==> config.mk <==
export PLATFORM = ihp-sg13g2
export DESIGN_NAME = quad_input_ic_emulator_flat
export DESIGN_NICKNAME = d
export VERILOG_FILES = /design/src/rtl/ic_tester_pkg.sv /design/src/rtl/quad_input_ic_emulator_if.sv /design/src/rtl/gate_channel_model.sv /design/src/rtl/quad_input_ic_emulator.sv /design/src/flat_wrapper.sv
export SDC_FILE = /design/constraint.sdc
export NUM_CORES = 1
export LEC_CHECK = 0
export ABC_AREA = 0
export BUFFER_PORTS_ARGS = -buffer_cell sg13g2_buf_2
export CAP_MARGIN = 20
export CORE_AREA = 20 20 194 128
export DETAILED_ROUTE_END_ITERATION = 7
export DIE_AREA = 0 0 214 148
export PLACE_DENSITY = 0.71
export REMOVE_ABC_BUFFERS = 1
export SYNTH_ARGS = -nofsm -noshare
export SYNTH_HDL_FRONTEND = slang
export SYNTH_HIERARCHICAL = 1
export SYNTH_SLANG_ARGS = --single-unit
==> constraint.sdc <==
create_clock -name clk -period 4.4 [get_ports clk]
set_input_delay 0.22 -clock clk [delete_from_list [all_inputs] [get_ports clk]]
set_output_delay 0.22 -clock clk [all_outputs]
set_load 0.05 [all_outputs]
==> src/rtl/ic_tester_pkg.sv <==
// -----------------------------------------------------------------------------
// ic_tester_pkg
// Shared definitions for the dual 4-input gate IC emulator and the tester's
// reference model: gate and fault encodings, channel FSM states, the sampled
// configuration record and the pure gate/fault evaluation functions.
// -----------------------------------------------------------------------------
package ic_tester_pkg;

  localparam int NUM_CH = 2;   // two gates per package
  localparam int VEC_W  = 4;   // {D,C,B,A}
  localparam int COV_W  = 16;  // one bit per input pattern
  localparam int CNT_W  = 8;   // holds DELAY_CYCLES-1 for DELAY_CYCLES up to 255

  // gateSelect encodings; 6 and 7 fall back to AND.
  typedef enum logic [2:0] {
    GATE_AND  = 3'd0,
    GATE_OR   = 3'd1,
    GATE_NAND = 3'd2,
    GATE_NOR  = 3'd3,
    GATE_XOR  = 3'd4,
    GATE_XNOR = 3'd5
  } gate_sel_e;

  typedef enum logic [1:0] {
    FAULT_NONE = 2'd0,
    FAULT_SA0  = 2'd1,
    FAULT_SA1  = 2'd2,
    FAULT_PAT  = 2'd3
  } fault_mode_e;

  typedef enum logic [1:0] {
    CH_OFF     = 2'd0,
    CH_WAIT    = 2'd1,
    CH_SETTLED = 2'd2
  } ch_state_e;

  // Configuration sampled every edge; any change restarts both channels.
  typedef struct packed {
    logic [2:0] gate_sel;
    logic [1:0] fault_mode;
    logic [1:0] fault_target;
    logic [3:0] fault_pattern;
  } cfg_t;

  // Fault-free gate result for input vector v = {D,C,B,A}.
  function automatic logic gate_eval(input logic [2:0] sel, input logic [3:0] v);
    logic r;
    case (sel)
      GATE_OR:   r = |v;
      GATE_NAND: r = ~&v;
      GATE_NOR:  r = ~|v;
      GATE_XOR:  r = ^v;
      GATE_XNOR: r = ~^v;
      default:   r = &v;
    endcase
    return r;
  endfunction

  // Applies the configured fault to a gate result when the channel is targeted.
  function automatic logic fault_apply(input logic [1:0] mode, input logic en,
                                       input logic [3:0] pattern, input logic [3:0] v,
                                       input logic g);
    logic r;
    r = g;
    if (en) begin
      case (mode)
        FAULT_SA0: r = 1'b0;
        FAULT_SA1: r = 1'b1;
        FAULT_PAT: r = (v == pattern) ? ~g : g;
        default:   r = g;
      endcase
    end
    return r;
  endfunction

endpackage

==> src/rtl/quad_input_ic_emulator_if.sv <==
// -----------------------------------------------------------------------------
// quad_input_ic_emulator_if
// Pin-level bundle between the tester and the emulated IC.
//   master : tester side (drives enable, config, gate inputs, coverage_clear)
//   slave  : emulator side (returns op/settled/coverage/cov_full)
// -----------------------------------------------------------------------------
interface quad_input_ic_emulator_if;
  logic        enable;
  logic [2:0]  gateSelect;
  logic        A1, B1, C1, D1;
  logic        A2, B2, C2, D2;
  logic [1:0]  fault_mode;
  logic [1:0]  fault_target;
  logic [3:0]  fault_pattern;
  logic        coverage_clear;
  logic        op1, op2;
  logic        settled1, settled2;
  logic [15:0] coverage1, coverage2;
  logic        cov_full;

  modport master (
    output enable, gateSelect, A1, B1, C1, D1, A2, B2, C2, D2,
           fault_mode, fault_target, fault_pattern, coverage_clear,
    input  op1, op2, settled1, settled2, coverage1, coverage2, cov_full
  );

  modport slave (
    input  enable, gateSelect, A1, B1, C1, D1, A2, B2, C2, D2,
           fault_mode, fault_target, fault_pattern, coverage_clear,
    output op1, op2, settled1, settled2, coverage1, coverage2, cov_full
  );
endinterface

==> src/rtl/gate_channel_model.sv <==
// -----------------------------------------------------------------------------
// gate_channel_model
// One gate of the emulated IC: OFF/WAIT/SETTLED FSM with inertial delay,
// pending-vector register, fault application and 16-bit pattern coverage.
// Ports:
//   clk, rst        clock, synchronous active-high reset
//   enable_i        raw IC power; low forces OFF on the next edge
//   enable_q_i      power as sampled on the previous edge (gates OFF->WAIT)
//   vec_i           sampled input vector {D,C,B,A}
//   gate_sel_i, fault_mode_i, fault_pattern_i   sampled configuration
//   fault_en_i      this channel's fault_target bit
//   cfg_changed_i   configuration differs from the previous edge
//   cov_clear_i     clears the coverage map
//   op_o, settled_o, coverage_o   modelled output, settle flag, coverage map
// -----------------------------------------------------------------------------
module gate_channel_model
  import ic_tester_pkg::*;
#(
  parameter int DELAY_CYCLES = 4
) (
  input  logic             clk,
  input  logic             rst,
  input  logic             enable_i,
  input  logic             enable_q_i,
  input  logic [VEC_W-1:0] vec_i,
  input  logic [2:0]       gate_sel_i,
  input  logic [1:0]       fault_mode_i,
  input  logic [3:0]       fault_pattern_i,
  input  logic             fault_en_i,
  input  logic             cfg_changed_i,
  input  logic             cov_clear_i,
  output logic             op_o,
  output logic             settled_o,
  output logic [COV_W-1:0] coverage_o
);

  localparam logic [CNT_W-1:0] CNT_LAST = CNT_W'(DELAY_CYCLES - 1);

  ch_state_e        state_q;
  logic [VEC_W-1:0] pend_q;
  logic [CNT_W-1:0] cnt_q;
  logic             op_q;
  logic             settled_q;
  logic [COV_W-1:0] cov_q;
  logic [COV_W-1:0] cov_d;
  logic             restart;
  logic             settle_now;
  logic             settle_val;

  always_comb begin
    // Any pin or config movement restarts the delay (inertial behaviour).
    restart    = (vec_i != pend_q) || cfg_changed_i;
    settle_now = enable_i && (state_q == CH_WAIT) && !restart && (cnt_q == CNT_LAST);
    settle_val = fault_apply(fault_mode_i, fault_en_i, fault_pattern_i, pend_q,
                             gate_eval(gate_sel_i, pend_q));
    // A bit settling on the same edge as a clear survives the clear.
    cov_d = cov_clear_i ? '0 : cov_q;
    if (settle_now) begin
      cov_d[pend_q] = 1'b1;
    end
  end

  always_ff @(posedge clk) begin
    if (rst) begin
      state_q   <= CH_OFF;
      pend_q    <= '0;
      cnt_q     <= '0;
      op_q      <= 1'b0;
      settled_q <= 1'b0;
      cov_q     <= '0;
    end else begin
      // Coverage outlives power-down; only rst and coverage_clear wipe it.
      cov_q <= cov_d;
      if (!enable_i) begin
        state_q   <= CH_OFF;
        op_q      <= 1'b0;
        settled_q <= 1'b0;
        cnt_q     <= '0;
      end else begin
        case (state_q)
          CH_OFF: begin
            // Power-up is treated like a pin change: captured, then detected.
            if (enable_q_i) begin
              state_q <= CH_WAIT;
              pend_q  <= vec_i;
              cnt_q   <= '0;
            end
          end
          CH_WAIT: begin
            if (restart) begin
              pend_q <= vec_i;
              cnt_q  <= '0;
            end else if (cnt_q == CNT_LAST) begin
              state_q   <= CH_SETTLED;
              op_q      <= settle_val;
              settled_q <= 1'b1;
            end else begin
              cnt_q <= cnt_q + 1'b1;
            end
          end
          CH_SETTLED: begin
            // op keeps its old value until the new vector settles.
            if (restart) begin
              state_q   <= CH_WAIT;
              pend_q    <= vec_i;
              cnt_q     <= '0;
              settled_q <= 1'b0;
            end
          end
          default: state_q <= CH_OFF;
        endcase
      end
    end
  end

  assign op_o       = op_q;
  assign settled_o  = settled_q;
  assign coverage_o = cov_q;

endmodule

==> src/rtl/quad_input_ic_emulator.sv <==
// -----------------------------------------------------------------------------
// quad_input_ic_emulator
// Behavioural model of a dual 4-input gate IC for tester loopback self-test.
// Samples the gate inputs, configuration and power each edge, detects config
// changes, runs two independent gate channels and flags full coverage.
// Ports:
//   clk   system clock, rising edge
//   rst   synchronous active-high reset, priority over everything
//   bus   slave side of quad_input_ic_emulator_if (pins, config, results)
// Parameter DELAY_CYCLES: propagation delay in clk cycles, legal 1..255.
// -----------------------------------------------------------------------------
module quad_input_ic_emulator
  import ic_tester_pkg::*;
#(
  parameter int DELAY_CYCLES = 4
) (
  input logic                     clk,
  input logic                     rst,
  quad_input_ic_emulator_if.slave bus
);

  logic [NUM_CH-1:0][VEC_W-1:0] vec_d;
  logic [NUM_CH-1:0][VEC_W-1:0] vec_q;
  cfg_t                         cfg_d;
  cfg_t                         cfg_q;
  cfg_t                         cfg_prev_q;
  logic                         enable_q;
  logic                         cov_full_q;
  logic                         cfg_changed;

  logic [NUM_CH-1:0]            op_w;
  logic [NUM_CH-1:0]            settled_w;
  logic [NUM_CH-1:0][COV_W-1:0] cov_w;

  assign vec_d[0] = {bus.D1, bus.C1, bus.B1, bus.A1};
  assign vec_d[1] = {bus.D2, bus.C2, bus.B2, bus.A2};
  assign cfg_d    = cfg_t'({bus.gateSelect, bus.fault_mode, bus.fault_target, bus.fault_pattern});

  // Inputs share clk with the tester, so plain registers suffice.
  always_ff @(posedge clk) begin
    if (rst) begin
      vec_q      <= '0;
      cfg_q      <= '0;
      cfg_prev_q <= '0;
      enable_q   <= 1'b0;
      cov_full_q <= 1'b0;
    end else begin
      vec_q      <= vec_d;
      cfg_q      <= cfg_d;
      cfg_prev_q <= cfg_q;
      enable_q   <= bus.enable;
      cov_full_q <= (&cov_w[0]) && (&cov_w[1]);
    end
  end

  // Seen one edge after capture, matching the pin-change detection timing.
  assign cfg_changed = (cfg_q != cfg_prev_q);

  for (genvar gi = 0; gi < NUM_CH; gi++) begin : g_ch
    gate_channel_model #(
      .DELAY_CYCLES(DELAY_CYCLES)
    ) u_ch (
      .clk            (clk),
      .rst            (rst),
      .enable_i       (bus.enable),
      .enable_q_i     (enable_q),
      .vec_i          (vec_q[gi]),
      .gate_sel_i     (cfg_q.gate_sel),
      .fault_mode_i   (cfg_q.fault_mode),
      .fault_pattern_i(cfg_q.fault_pattern),
      .fault_en_i     (cfg_q.fault_target[gi]),
      .cfg_changed_i  (cfg_changed),
      .cov_clear_i    (bus.coverage_clear),
      .op_o           (op_w[gi]),
      .settled_o      (settled_w[gi]),
      .coverage_o     (cov_w[gi])
    );
  end

  assign bus.op1       = op_w[0];
  assign bus.op2       = op_w[1];
  assign bus.settled1  = settled_w[0];
  assign bus.settled2  = settled_w[1];
  assign bus.coverage1 = cov_w[0];
  assign bus.coverage2 = cov_w[1];
  assign bus.cov_full  = cov_full_q;

endmodule
==> src/flat_wrapper.sv <==
// flat-port wrapper written by rule: the top's interface ports become plain ports
module quad_input_ic_emulator_flat import ic_tester_pkg::*;
#(
  parameter int DELAY_CYCLES = 4
)
  (clk, rst, bus_enable, bus_gateSelect, bus_A1, bus_B1, bus_C1, bus_D1, bus_A2, bus_B2, bus_C2, bus_D2, bus_fault_mode, bus_fault_target, bus_fault_pattern, bus_coverage_clear, bus_op1, bus_op2, bus_settled1, bus_settled2, bus_coverage1, bus_coverage2, bus_cov_full);
  quad_input_ic_emulator_if bus_i ();
  input logic clk;
  input logic rst;
  input wire logic [$bits(bus_i.enable)-1:0] bus_enable;
  input wire logic [$bits(bus_i.gateSelect)-1:0] bus_gateSelect;
  input wire logic [$bits(bus_i.A1)-1:0] bus_A1;
  input wire logic [$bits(bus_i.B1)-1:0] bus_B1;
  input wire logic [$bits(bus_i.C1)-1:0] bus_C1;
  input wire logic [$bits(bus_i.D1)-1:0] bus_D1;
  input wire logic [$bits(bus_i.A2)-1:0] bus_A2;
  input wire logic [$bits(bus_i.B2)-1:0] bus_B2;
  input wire logic [$bits(bus_i.C2)-1:0] bus_C2;
  input wire logic [$bits(bus_i.D2)-1:0] bus_D2;
  input wire logic [$bits(bus_i.fault_mode)-1:0] bus_fault_mode;
  input wire logic [$bits(bus_i.fault_target)-1:0] bus_fault_target;
  input wire logic [$bits(bus_i.fault_pattern)-1:0] bus_fault_pattern;
  input wire logic [$bits(bus_i.coverage_clear)-1:0] bus_coverage_clear;
  output wire logic [$bits(bus_i.op1)-1:0] bus_op1;
  output wire logic [$bits(bus_i.op2)-1:0] bus_op2;
  output wire logic [$bits(bus_i.settled1)-1:0] bus_settled1;
  output wire logic [$bits(bus_i.settled2)-1:0] bus_settled2;
  output wire logic [$bits(bus_i.coverage1)-1:0] bus_coverage1;
  output wire logic [$bits(bus_i.coverage2)-1:0] bus_coverage2;
  output wire logic [$bits(bus_i.cov_full)-1:0] bus_cov_full;
  assign bus_i.enable = bus_enable;
  assign bus_i.gateSelect = bus_gateSelect;
  assign bus_i.A1 = bus_A1;
  assign bus_i.B1 = bus_B1;
  assign bus_i.C1 = bus_C1;
  assign bus_i.D1 = bus_D1;
  assign bus_i.A2 = bus_A2;
  assign bus_i.B2 = bus_B2;
  assign bus_i.C2 = bus_C2;
  assign bus_i.D2 = bus_D2;
  assign bus_i.fault_mode = bus_fault_mode;
  assign bus_i.fault_target = bus_fault_target;
  assign bus_i.fault_pattern = bus_fault_pattern;
  assign bus_i.coverage_clear = bus_coverage_clear;
  assign bus_op1 = bus_i.op1;
  assign bus_op2 = bus_i.op2;
  assign bus_settled1 = bus_i.settled1;
  assign bus_settled2 = bus_i.settled2;
  assign bus_coverage1 = bus_i.coverage1;
  assign bus_coverage2 = bus_i.coverage2;
  assign bus_cov_full = bus_i.cov_full;
  quad_input_ic_emulator #(.DELAY_CYCLES(DELAY_CYCLES)) u_core (.clk(clk), .rst(rst), .bus(bus_i));
endmodule
==> run summary, run 1 <==
TNS Setup = 0 ns
Post-CTS Hold Fix Bufs = 0
WL per Instance = 23.44 microns
Worst Path Buf+Inv = 1
Yosys warnings = 6
critical-path cell list = xor2_1 > nor4_1 > nand3_1 > nand2b_1 > nor2_2 > nand3_1 > inv_1 > o21ai_1 > o21ai_1
Mapped Area = 0.008963 sq mm
cells resized by post-CTS repair = 0
Post-Route Hold Slack = 0.07373 ns
HP Start = bus_D2
final hold violations = 0
largest net degree at the start of global routing = 17
Worst path max stage delay = 0.33 ns
io pins = 60
CP max stage cell = nand3_1
post-DR vias/cell = 5.737
Clock Skews = 0.005756 ns
share of cells above drive strength 1 = 0.1309
NumNets Final = 720
final setup fails = 0
Worst EP required = 4.56 ns
flop-to-flop setup slack = 2.40 ns
Core Footprint = 0.01773 sq mm
Initial DRT Pass Iterations = 4
FF+latch count, synth = 96
synth unique cells = 40
r2r startpoint = u_core/cfg_q[8]$_SDFF_PP0_
routed wire length = 16.29 mm
die area = 0.03167 sq mm
Slew headroom = 0.8757
Worst Path Arrival = 2.16 ns
clk buf depth = 2
Power Density = 192.9 mW/mm^2
Leak Pwr = 0.4890 uW
initial drt markers = 197
DIE HEIGHT = 148 microns
gpl congestion = 0.4923
root buffer cell = buf_8
startpoint type of the worst setup path = register
setup ws final = 2.401 ns
Tmin final = 1.999 ns
Fillers = 919
H-tree depth = 4
CTS tree = done
initial antenna violation count = 0
Max Clk Rate = 500.2 MHz
Post-CTS Setup Bufs = 0
cell count of the worst hold path = 2
critical path type = reg2reg
Metal4 wire length = 334 microns
R2R cell count = 9
first-pass GRT wire length = 25.69 mm
gr ovfl total = 0
Routed Metal3 length = 7.840 mm
Clock Latency Late Sink = 0.29 ns
Syn Area/Cell = 17.37 sq um
vias in the first global route = 4136
Num CTS Buffers = 17
DRC viols = 0
Hold WC Path Type = in2reg
CP endpoint kind = register
final cycle utilization of the critical path = 0.4543
Hold EP = u_core/vec_q[7]$_SDFF_PP0_
Area Growth Syn to Fin = 21.01%
Sinks on Clock Net = 96
I/O Buffers = 59
RSZ-0062 raised after global routing = false
Post-Syn Instances = 516
die width = 214 microns
Post-synth top flop = dfrbpq_1
total track usage = 0.07074
dpl ws = 2.430 ns
Worst-path clk slew = 0.03 ns
failing checks = max-fanout violations
dpl hpwl = 12.95 mm
tap cells = 0
Final ANT Viol Nets = 0
crit-path leading delay family = simple AND/OR/NAND/NOR gates
worst slew pin tran = 0.3117 ns
max-fanout violation count = 1
max_cap viols = 0
Crit Path Max Fanout = 8
Seq/Total Area, Yosys = 0.5248
R2R Path End = u_core/g_ch[0].u_ch/cnt_q[4]$_SDFFE_PP0P_
max-slew violations = 0
n_diodes = 0
status = finished with violations
FP Rows = 27
vias after detailed routing = 3987
Starting Density = 0.5054
Metal2 WL = 8.117 mm
VDD IR max = 3.371 mV
## per-layer routing
metal | vias to the layer above | track usage | part of all wire
Metal3 | 79 | 0.1267 | 0.48
Metal4 | 0 | 0 | 0.021
Metal5 | - | 0 | 0
Metal1 | 2115 | - | -
Metal2 | 1793 | 0.1595 | 0.50
## synth_stat cells, types with 13 or more instances
master,number,share of area
o21ai_1,43,0.044
nor2b_1,51,0.052
nand4_1,13,0.016
xnor2_1,21,0.034
dfrbpq_1,96,0.52
nor2_1,70,0.057
nand3_1,17,0.017
and2_1,18,0.018
xor2_1,16,0.026
a22oi_1,34,0.041
nand2_1,23,0.019
## through the flow
| step | cells | util | instance area [sq um] | total power [uW] |
|---|---|---|---|---|
| floorplan | 588 | - | 9337 | 1273 |
| global placement | 678 | 0.5694 | 10100 | 1302 |
| detailed placement | 678 | 0.5694 | 10100 | 1305 |
| CTS | 695 | 0.6116 | 10850 | 2108 |
| global route | 695 | 0.6116 | 10850 | 2152 |
| finish | 695 | 0.6116 | 10850 | 2093 |
## state kept, by name, summed over array words and instances (netlist names)
name,cells
u_core/bus.cov_full,1
u_core/cfg_prev_q,11
u_core/cfg_q,11
u_core/enable_q,1
u_core/g_ch.u_ch/cnt_q,16
u_core/g_ch.u_ch/coverage_o,32
u_core/g_ch.u_ch/op_o,2
u_core/g_ch.u_ch/pend_q,8
u_core/g_ch.u_ch/settled_o,2
u_core/g_ch.u_ch/state_q,4
u_core/vec_q,8
## final cells by class
class                           instances  area [sq um]  area share
Inverter                               11         59.88    0.005520
Multi-Input combinational cell        385          3877      0.3575
Sequential cell                        96          4703      0.4336
Timing Repair Buffer                   90         760.2     0.07009
Tie cell                               96         696.7     0.06424
Clock buffer                           17         749.3     0.06909
## cell usage in the layout, fill, tap and decap left out, types with 4 or more instances in the layout
cell / Yosys / final
nand3b_1: 4 / 4
xor2_1: 16 / 16
and2_1: 18 / 18
nand2b_1: 10 / 10
dfrbpq_1: 96 / 96
buf_16: 1 / 16
buf_2: 3 / 59
inv_1: 11 / 11
nor2b_1: 51 / 51
nor4_1: 6 / 6
a21o_1: 4 / 4
a22oi_1: 34 / 34
o21ai_1: 43 / 43
nor3_1: 9 / 9
nor2_1: 70 / 70
a21oi_1: 10 / 10
mux2_1: 11 / 11
nand4_1: 13 / 13
tiehi: 3 / 96
buf_1: 10 / 31
nand2_1: 23 / 23
xnor2_1: 21 / 21
nand3_1: 17 / 17
## power breakdown
group	internal [uW]	total, uW	switching (uW)
clock network	544	796	252
registers	1200	1210	9.91
logic	38.9	89.6	50.6
## how the worst max path moves through the flow
stage / start / to / slack, ns / cells after the start
2_1_floorplan: u_core/cfg_q[10]$_SDFF_PP0_ / u_core/g_ch[0].u_ch/pend_q[0]$_SDFFE_PP0P_ / 2.81 / 9
3_3_place_gp: u_core/cfg_q[3]$_SDFF_PP0_ / u_core/g_ch[0].u_ch/cnt_q[5]$_SDFFE_PP0P_ / 2.55 / 9
3_5_place_dp: u_core/cfg_q[3]$_SDFF_PP0_ / u_core/g_ch[0].u_ch/cnt_q[5]$_SDFFE_PP0P_ / 2.43 / 9
4_1_cts: u_core/cfg_q[3]$_SDFF_PP0_ / u_core/g_ch[0].u_ch/cnt_q[5]$_SDFFE_PP0P_ / 2.42 / 9
5_1_grt: u_core/cfg_q[3]$_SDFF_PP0_ / u_core/g_ch[0].u_ch/cnt_q[4]$_SDFFE_PP0P_ / 2.23 / 9
6_report: u_core/cfg_q[8]$_SDFF_PP0_ / u_core/g_ch[0].u_ch/cnt_q[4]$_SDFFE_PP0P_ / 2.40 / 9
## cell families (layout without fill, tap and decap cells)
group | Yosys count | count (layout) | synth area share
buffers and inverters | 32 | 118 | 0.04029
muxes | 13 | 13 | 0.02672
AOI/OAI and AO/OA | 96 | 96 | 0.1086
DFF | 96 | 96 | 0.5248
other | 3 | 96 | 0.002429
and+or+nand+nor | 239 | 239 | 0.2373
xor gates and xnor gates | 37 | 37 | 0.05993
Note: power is estimated with default switching activity, not from simulation.
==> inputs of run 2 (changes only) <==
Settings changed: ABC_AREA 0 to 1, CORE_AREA 20 20 194 128 to 20 20 195 129, DIE_AREA 0 0 214 148 to 0 0 215 149.
Clock period 4.4 ns to 2 ns, I/O delays scaled along.
==> run summary, run 2 <==
Seq. cell area = 0.004703 sq mm
HP Start = bus_enable
routed wire length = 16.73 mm
Num CTS Buffers = 17
CTS tree = done
Synth top area share = 0.5189
FP Rows = 28
Hold WC Path Type = in2reg
n_diodes = 0
die area = 0.03204 sq mm
gr ovfl total = 0
Crit Path Max Fanout = 8
worst slew pin tran = 0.2463 ns
FF+latch count, synth = 96
Post-Syn Instances = 606
Power Density = 407.7 mW/mm^2
status = finished with violations
Worst-path clk slew = 0.03 ns
Area Growth Syn to Fin = 25.53%
final setup fails = 0
failing checks = max-fanout violations
crit-path leading delay family = simple AND/OR/NAND/NOR gates
Final ANT Viol Nets = 0
Fillers = 954
Seq pwr share = 0.575
Yosys warnings = 6
gpl congestion = 0.4964
dpl hpwl = 13.28 mm
Mapped Area = 0.009063 sq mm
vias after detailed routing = 4334
TNS Setup = 0 ns
commonest cells after routing, fill and taps aside = 151 x nand2_1, 96 x dfrbpq_1, 96 x tiehi
first-pass GRT wire length = 26.68 mm
Post-Route Hold Slack = 0.006741 ns
Initial DRT Pass Iterations = 5
Leak Pwr = 0.5094 uW
H-tree depth = 4
startpoint type of the worst setup path = register
Gate power share = 0.049
leading area contributor after synthesis = dfrbpq_1
Post-synth top flop = dfrbpq_1
most instantiated cells after synthesis = 151 x nand2_1, 96 x dfrbpq_1, 72 x a21oi_1
Largest register FFs = 32
NumNets Final = 834
Worst Path Buf+Inv = 2
root buffer cell = buf_8
total track usage = 0.07236
Worst EP required = 2.17 ns
initial drt markers = 260
internal power = 3932 uW
Tmin final = 1.740 ns
Seq/Total Area, Yosys = 0.5189
max-fanout violation count = 1
Starting Density = 0.4901
Syn Area/Cell = 14.96 sq um
final hold violations = 0
synth unique cells = 26
final cycle utilization of the critical path = 0.8701
WL per Instance = 20.68 microns
share of cells above drive strength 1 = 0.1224
simple-gate share of the synthesized area = 0.3093
largest net degree at the start of global routing = 17
Slew headroom = 0.9018
CP endpoint kind = register
Core Footprint = 0.01849 sq mm
Max Clk Rate = 574.6 MHz
RSZ-0062 raised after global routing = false
Multi-input gate area = 0.003888 sq mm
CP max stage cell = dfrbpq_1
clk buf depth = 2
max_cap viols = 0
critical path type = reg2reg
Clock Skews = 0.009201 ns
Net Sw Frac = 0.1522
P_sw = 706.2 uW
r2r startpoint = u_core/cfg_q[7]$_SDFF_PP0_
xor-xnor portion of the synthesized cell area = 0.04164
largest family of logic cells by synthesized area = simple AND/OR/NAND/NOR gates
die width = 215 microns
Sinks on Clock Net = 96
initial antenna violation count = 0
mux share of post-synthesis cell area = 0
critical-path cell list = inv_1 > nor2_1 > nor2_1 > nand2_1 > nor2_1 > nand3_1 > nor3_2 > nand2_2 > nor2b_2 > nand2_2 > nor2_2 > buf_1 > nand3_1 > a21oi_1
ranking of synthesized cells by area = dfrbpq_1 52%, nand2_1 12%, a21oi_1 7.2%
Worst path max stage delay = 0.22 ns
CP startpoint = u_core/cfg_q[7]$_SDFF_PP0_
vias in the first global route = 4400
Worst Path Arrival = 1.91 ns
post-DR vias/cell = 5.357
io pins = 60
count leader, synth = nand2_1
I/O Buffers = 59
max-slew violations = 0
cell mode on critical path = nor2_1
DIE HEIGHT = 149 microns
VDD IR max = 6.225 mV
DRC viols = 0
Clock Power Share = 0.376
Clock Latency Late Sink = 0.30 ns
tap cells = 0
most common cell after layout, fill and taps aside = nand2_1
Compound-Gate Fraction of Synth Area = 0.07808
[run 2: final timing paths]
check                                                                    end  slack, ns  depth (start not counted)
worst max-delay path            u_core/g_ch[0].u_ch/coverage_o[9]$_SDFF_PP0_       0.26                         14
worst min register to register     u_core/g_ch[0].u_ch/cnt_q[6]$_SDFFE_PP0P_       0.30                          2
worst min-delay path                              u_core/enable_q$_SDFF_PP0_      0.007                          2
worst max register to register  u_core/g_ch[0].u_ch/coverage_o[9]$_SDFF_PP0_       0.26                         14
[run 2: logic make-up (layout without fill, tap and decap cells)]
family	count (synthesis)	in the layout
xor+xnor	26	26
other cells	3	96
buf+inv	64	174
compound gates	78	78
flops	96	96
simple gates	339	339
[run 2: layout make-up]
| cell class | count | share of cell area |
|---|---|---|
| Sequential cell | 96 | 0.4134 |
| Multi-Input combinational cell | 443 | 0.3418 |
| Inverter | 50 | 0.02424 |
| Timing Repair Buffer | 107 | 0.09346 |
| Tie cell | 96 | 0.06124 |
| Clock buffer | 17 | 0.06587 |
[run 2: per-stage QoR]
step	area, sq um	power, uW	instances	util	setup WS (ns)
finish	11380	4638	809	0.6152	0.2597
global route	11380	4776	809	0.6152	0.06869
CTS	11360	4669	808	0.6144	0.1625
detailed placement	10300	2888	772	0.5571	0.1629
global placement	10300	2882	772	0.5571	0.2338
floorplan	9564	2812	685	-	0.5053
[run 2: repair_timing]
action | 4_1_cts | 5_1_grt
setup buffers | 0 | 1
endpoints found under the hold margin | 19 | 0
gates resized for setup | 0 | 0
hold buffers | 19 | 0
endpoints found under the setup margin | 0 | 9
[run 2: metal layers]
layer | vias to the layer above | track usage | wire length, microns
Metal1 | 2333 | - | -
Metal2 | 1865 | 0.1668 | 8212
Metal3 | 136 | 0.1244 | 7889
Metal4 | 0 | 0.003103 | 628
Metal5 | - | 0 | 0
[run 2: power by group through the flow]
stage               logic (uW)  registers (uW)  clock network (uW)
floorplan                  130            2680                   0
global placement           194            2690                   0
detailed placement         200            2690                   0
CTS                        223            2670                1780
global route               257            2670                1850
finish                     228            2670                1740
==> inputs of run 3 (changes only) <==
Settings changed: CORE_AREA 20 20 195 129 to 20 20 183 121, DIE_AREA 0 0 215 149 to 0 0 203 141, PLACE_DENSITY 0.71 to 0.81.
==> run summary, run 3 (same netlist as run 2, synthesis figures left out) <==
I/O Buffers = 59
post-DR vias/cell = 5.460
DRC viols = 0
fin area = 0.01139 sq mm
Worst EP required = 2.17 ns
cells resized by post-CTS repair = 0
final cycle utilization of the critical path = 0.8923
vias in the first global route = 4531
Area Growth Syn to Fin = 25.71%
initial antenna violation count = 0
WL per Instance = 21.28 microns
TNS Setup = 0 ns
max-fanout violation count = 1
Core Util, Final = 0.7124
total track usage = 0.08241
Initial DRT Pass Iterations = 4
non-filler cells in the finished layout = 810
clk buf depth = 2
die area = 0.02862 sq mm
share of cells above drive strength 1 = 0.1222
root buffer cell = buf_8
worst slew pin tran = 0.2367 ns
commonest cells after routing, fill and taps aside = 151 x nand2_1, 96 x dfrbpq_1, 96 x tiehi
status = finished with violations
failing checks = max-fanout violations
die width = 203 microns
Slew headroom = 0.9056
GR Util Metal4 = 0.001585
most common cell after layout, fill and taps aside = nand2_1
largest net degree at the start of global routing = 17
Core Footprint = 0.01599 sq mm
tap cells = 0
Max Clk Rate = 560.4 MHz
vias after detailed routing = 4423
DIE HEIGHT = 141 microns
Num CTS Buffers = 17
routed wire length = 17.24 mm
Sinks on Clock Net = 96
initial drt markers = 310
Metal3 Resource Use GR = 0.1357
max_cap viols = 0
H-tree depth = 4
startpoint type of the worst setup path = register
Hold WC Path Type = in2reg
Power Density = 409.0 mW/mm^2
final setup fails = 0
Clock Skews = 0.009508 ns
CTS tree = done
VDD IR max = 17.82 mV
grt peak-use layer = Metal2
n_diodes = 0
Starting Density = 0.5667
final hold violations = 0
Tmin final = 1.785 ns
FP Rows = 26
crit-path leading delay family = simple AND/OR/NAND/NOR gates
NumNets Final = 835
Worst Path Buf+Inv = 1
CP max stage cell = dfrbpq_1
io pins = 60
gpl congestion = 0.5105
GR Util Metal2 = 0.2008
critical path type = reg2reg
Final ANT Viol Nets = 0
Routed Metal3 length = 7.958 mm
Placed Cells incl. Taps = 771
DP Area = 0.01029 sq mm
Leak Pwr = 0.3536 uW
Worst path max stage delay = 0.25 ns
CP endpoint kind = register
Crit Path Max Fanout = 8
Clock Latency Late Sink = 0.30 ns
first-pass GRT wire length = 27.52 mm
critical-path cell list = xnor2_1 > nand2_1 > nor2_1 > nand3_1 > nor3_2 > nand2_2 > nor2b_2 > nand2_2 > nor2_2 > buf_1 > nand3_1 > a21oi_1
gr ovfl total = 0
max-slew violations = 0
dpl hpwl = 13.30 mm
Worst Path Arrival = 1.95 ns
Metal4 wire length = 640 microns
RSZ-0062 raised after global routing = false
Largest register FFs = 32
Worst-path clk slew = 0.03 ns
Metal2 WL = 8.641 mm
## run 3: layout make-up
| type | count | area [sq um] |
|---|---|---|
| Multi-Input combinational cell | 443 | 3888 |
| Sequential cell | 96 | 4703 |
| Tie cell | 96 | 696.7 |
| Clock buffer | 17 | 749.3 |
| Inverter | 50 | 275.8 |
| Fill cell | 748 | 4600 |
| Timing Repair Buffer | 108 | 1080 |
## run 3: tightest hold or removal path, delay by kind of cell
family          cells  cell delay, ns
simple gates        1            0.04
buf+inv             2            0.11
compound gates      1            0.06
## run 3: path summary, 6_finish.rpt
path	from	endpoint	slack [ns]	cells after the start
worst min-delay path	bus_coverage_clear	u_core/g_ch[1].u_ch/coverage_o[2]$_SDFF_PP0_	0.04	4
worst max-delay path	u_core/cfg_q[9]$_SDFF_PP0_	u_core/g_ch[0].u_ch/coverage_o[8]$_SDFF_PP0_	0.22	12
worst max register to register	u_core/cfg_q[9]$_SDFF_PP0_	u_core/g_ch[0].u_ch/coverage_o[8]$_SDFF_PP0_	0.22	12
worst min register to register	u_core/g_ch[0].u_ch/cnt_q[6]$_SDFFE_PP0P_	u_core/g_ch[0].u_ch/cnt_q[6]$_SDFFE_PP0P_	0.31	2
## run 3: where the power goes
| group | switching, uW | total (uW) | internal (uW) |
|---|---|---|---|
| Clock | 565 | 1760 | 1200 |
| Sequential | 25.9 | 2670 | 2640 |
| Combinational | 134 | 230 | 95.3 |
| Total | 725 | 4660 | 3930 |
## run 3: through the flow
stage	worst slack, ns	hold WS (ns)	total power [uW]
after floorplan	0.5053	0.1527	2812
after global placement	0.2850	0.2527	2879
after detailed placement	0.1590	0.2542	2887
after CTS	0.1378	0.02966	4673
after global routing	0.04709	0.03880	4778
final	0.2154	0.04377	4659
## run 3: routing by layer
layer   share of wire  up-vias
Metal3           0.46      137
Metal5              0        -
Metal4          0.037        0
Metal2           0.50     1948
Metal1              -     2338
## run 3: timing repair
| action | in CTS | in global routing |
|---|---|---|
| endpoints found under the setup margin | 0 | 10 |
| setup buffers | 0 | 2 |
| hold buffers | 20 | 0 |
| hold endpoints to repair | 20 | 0 |
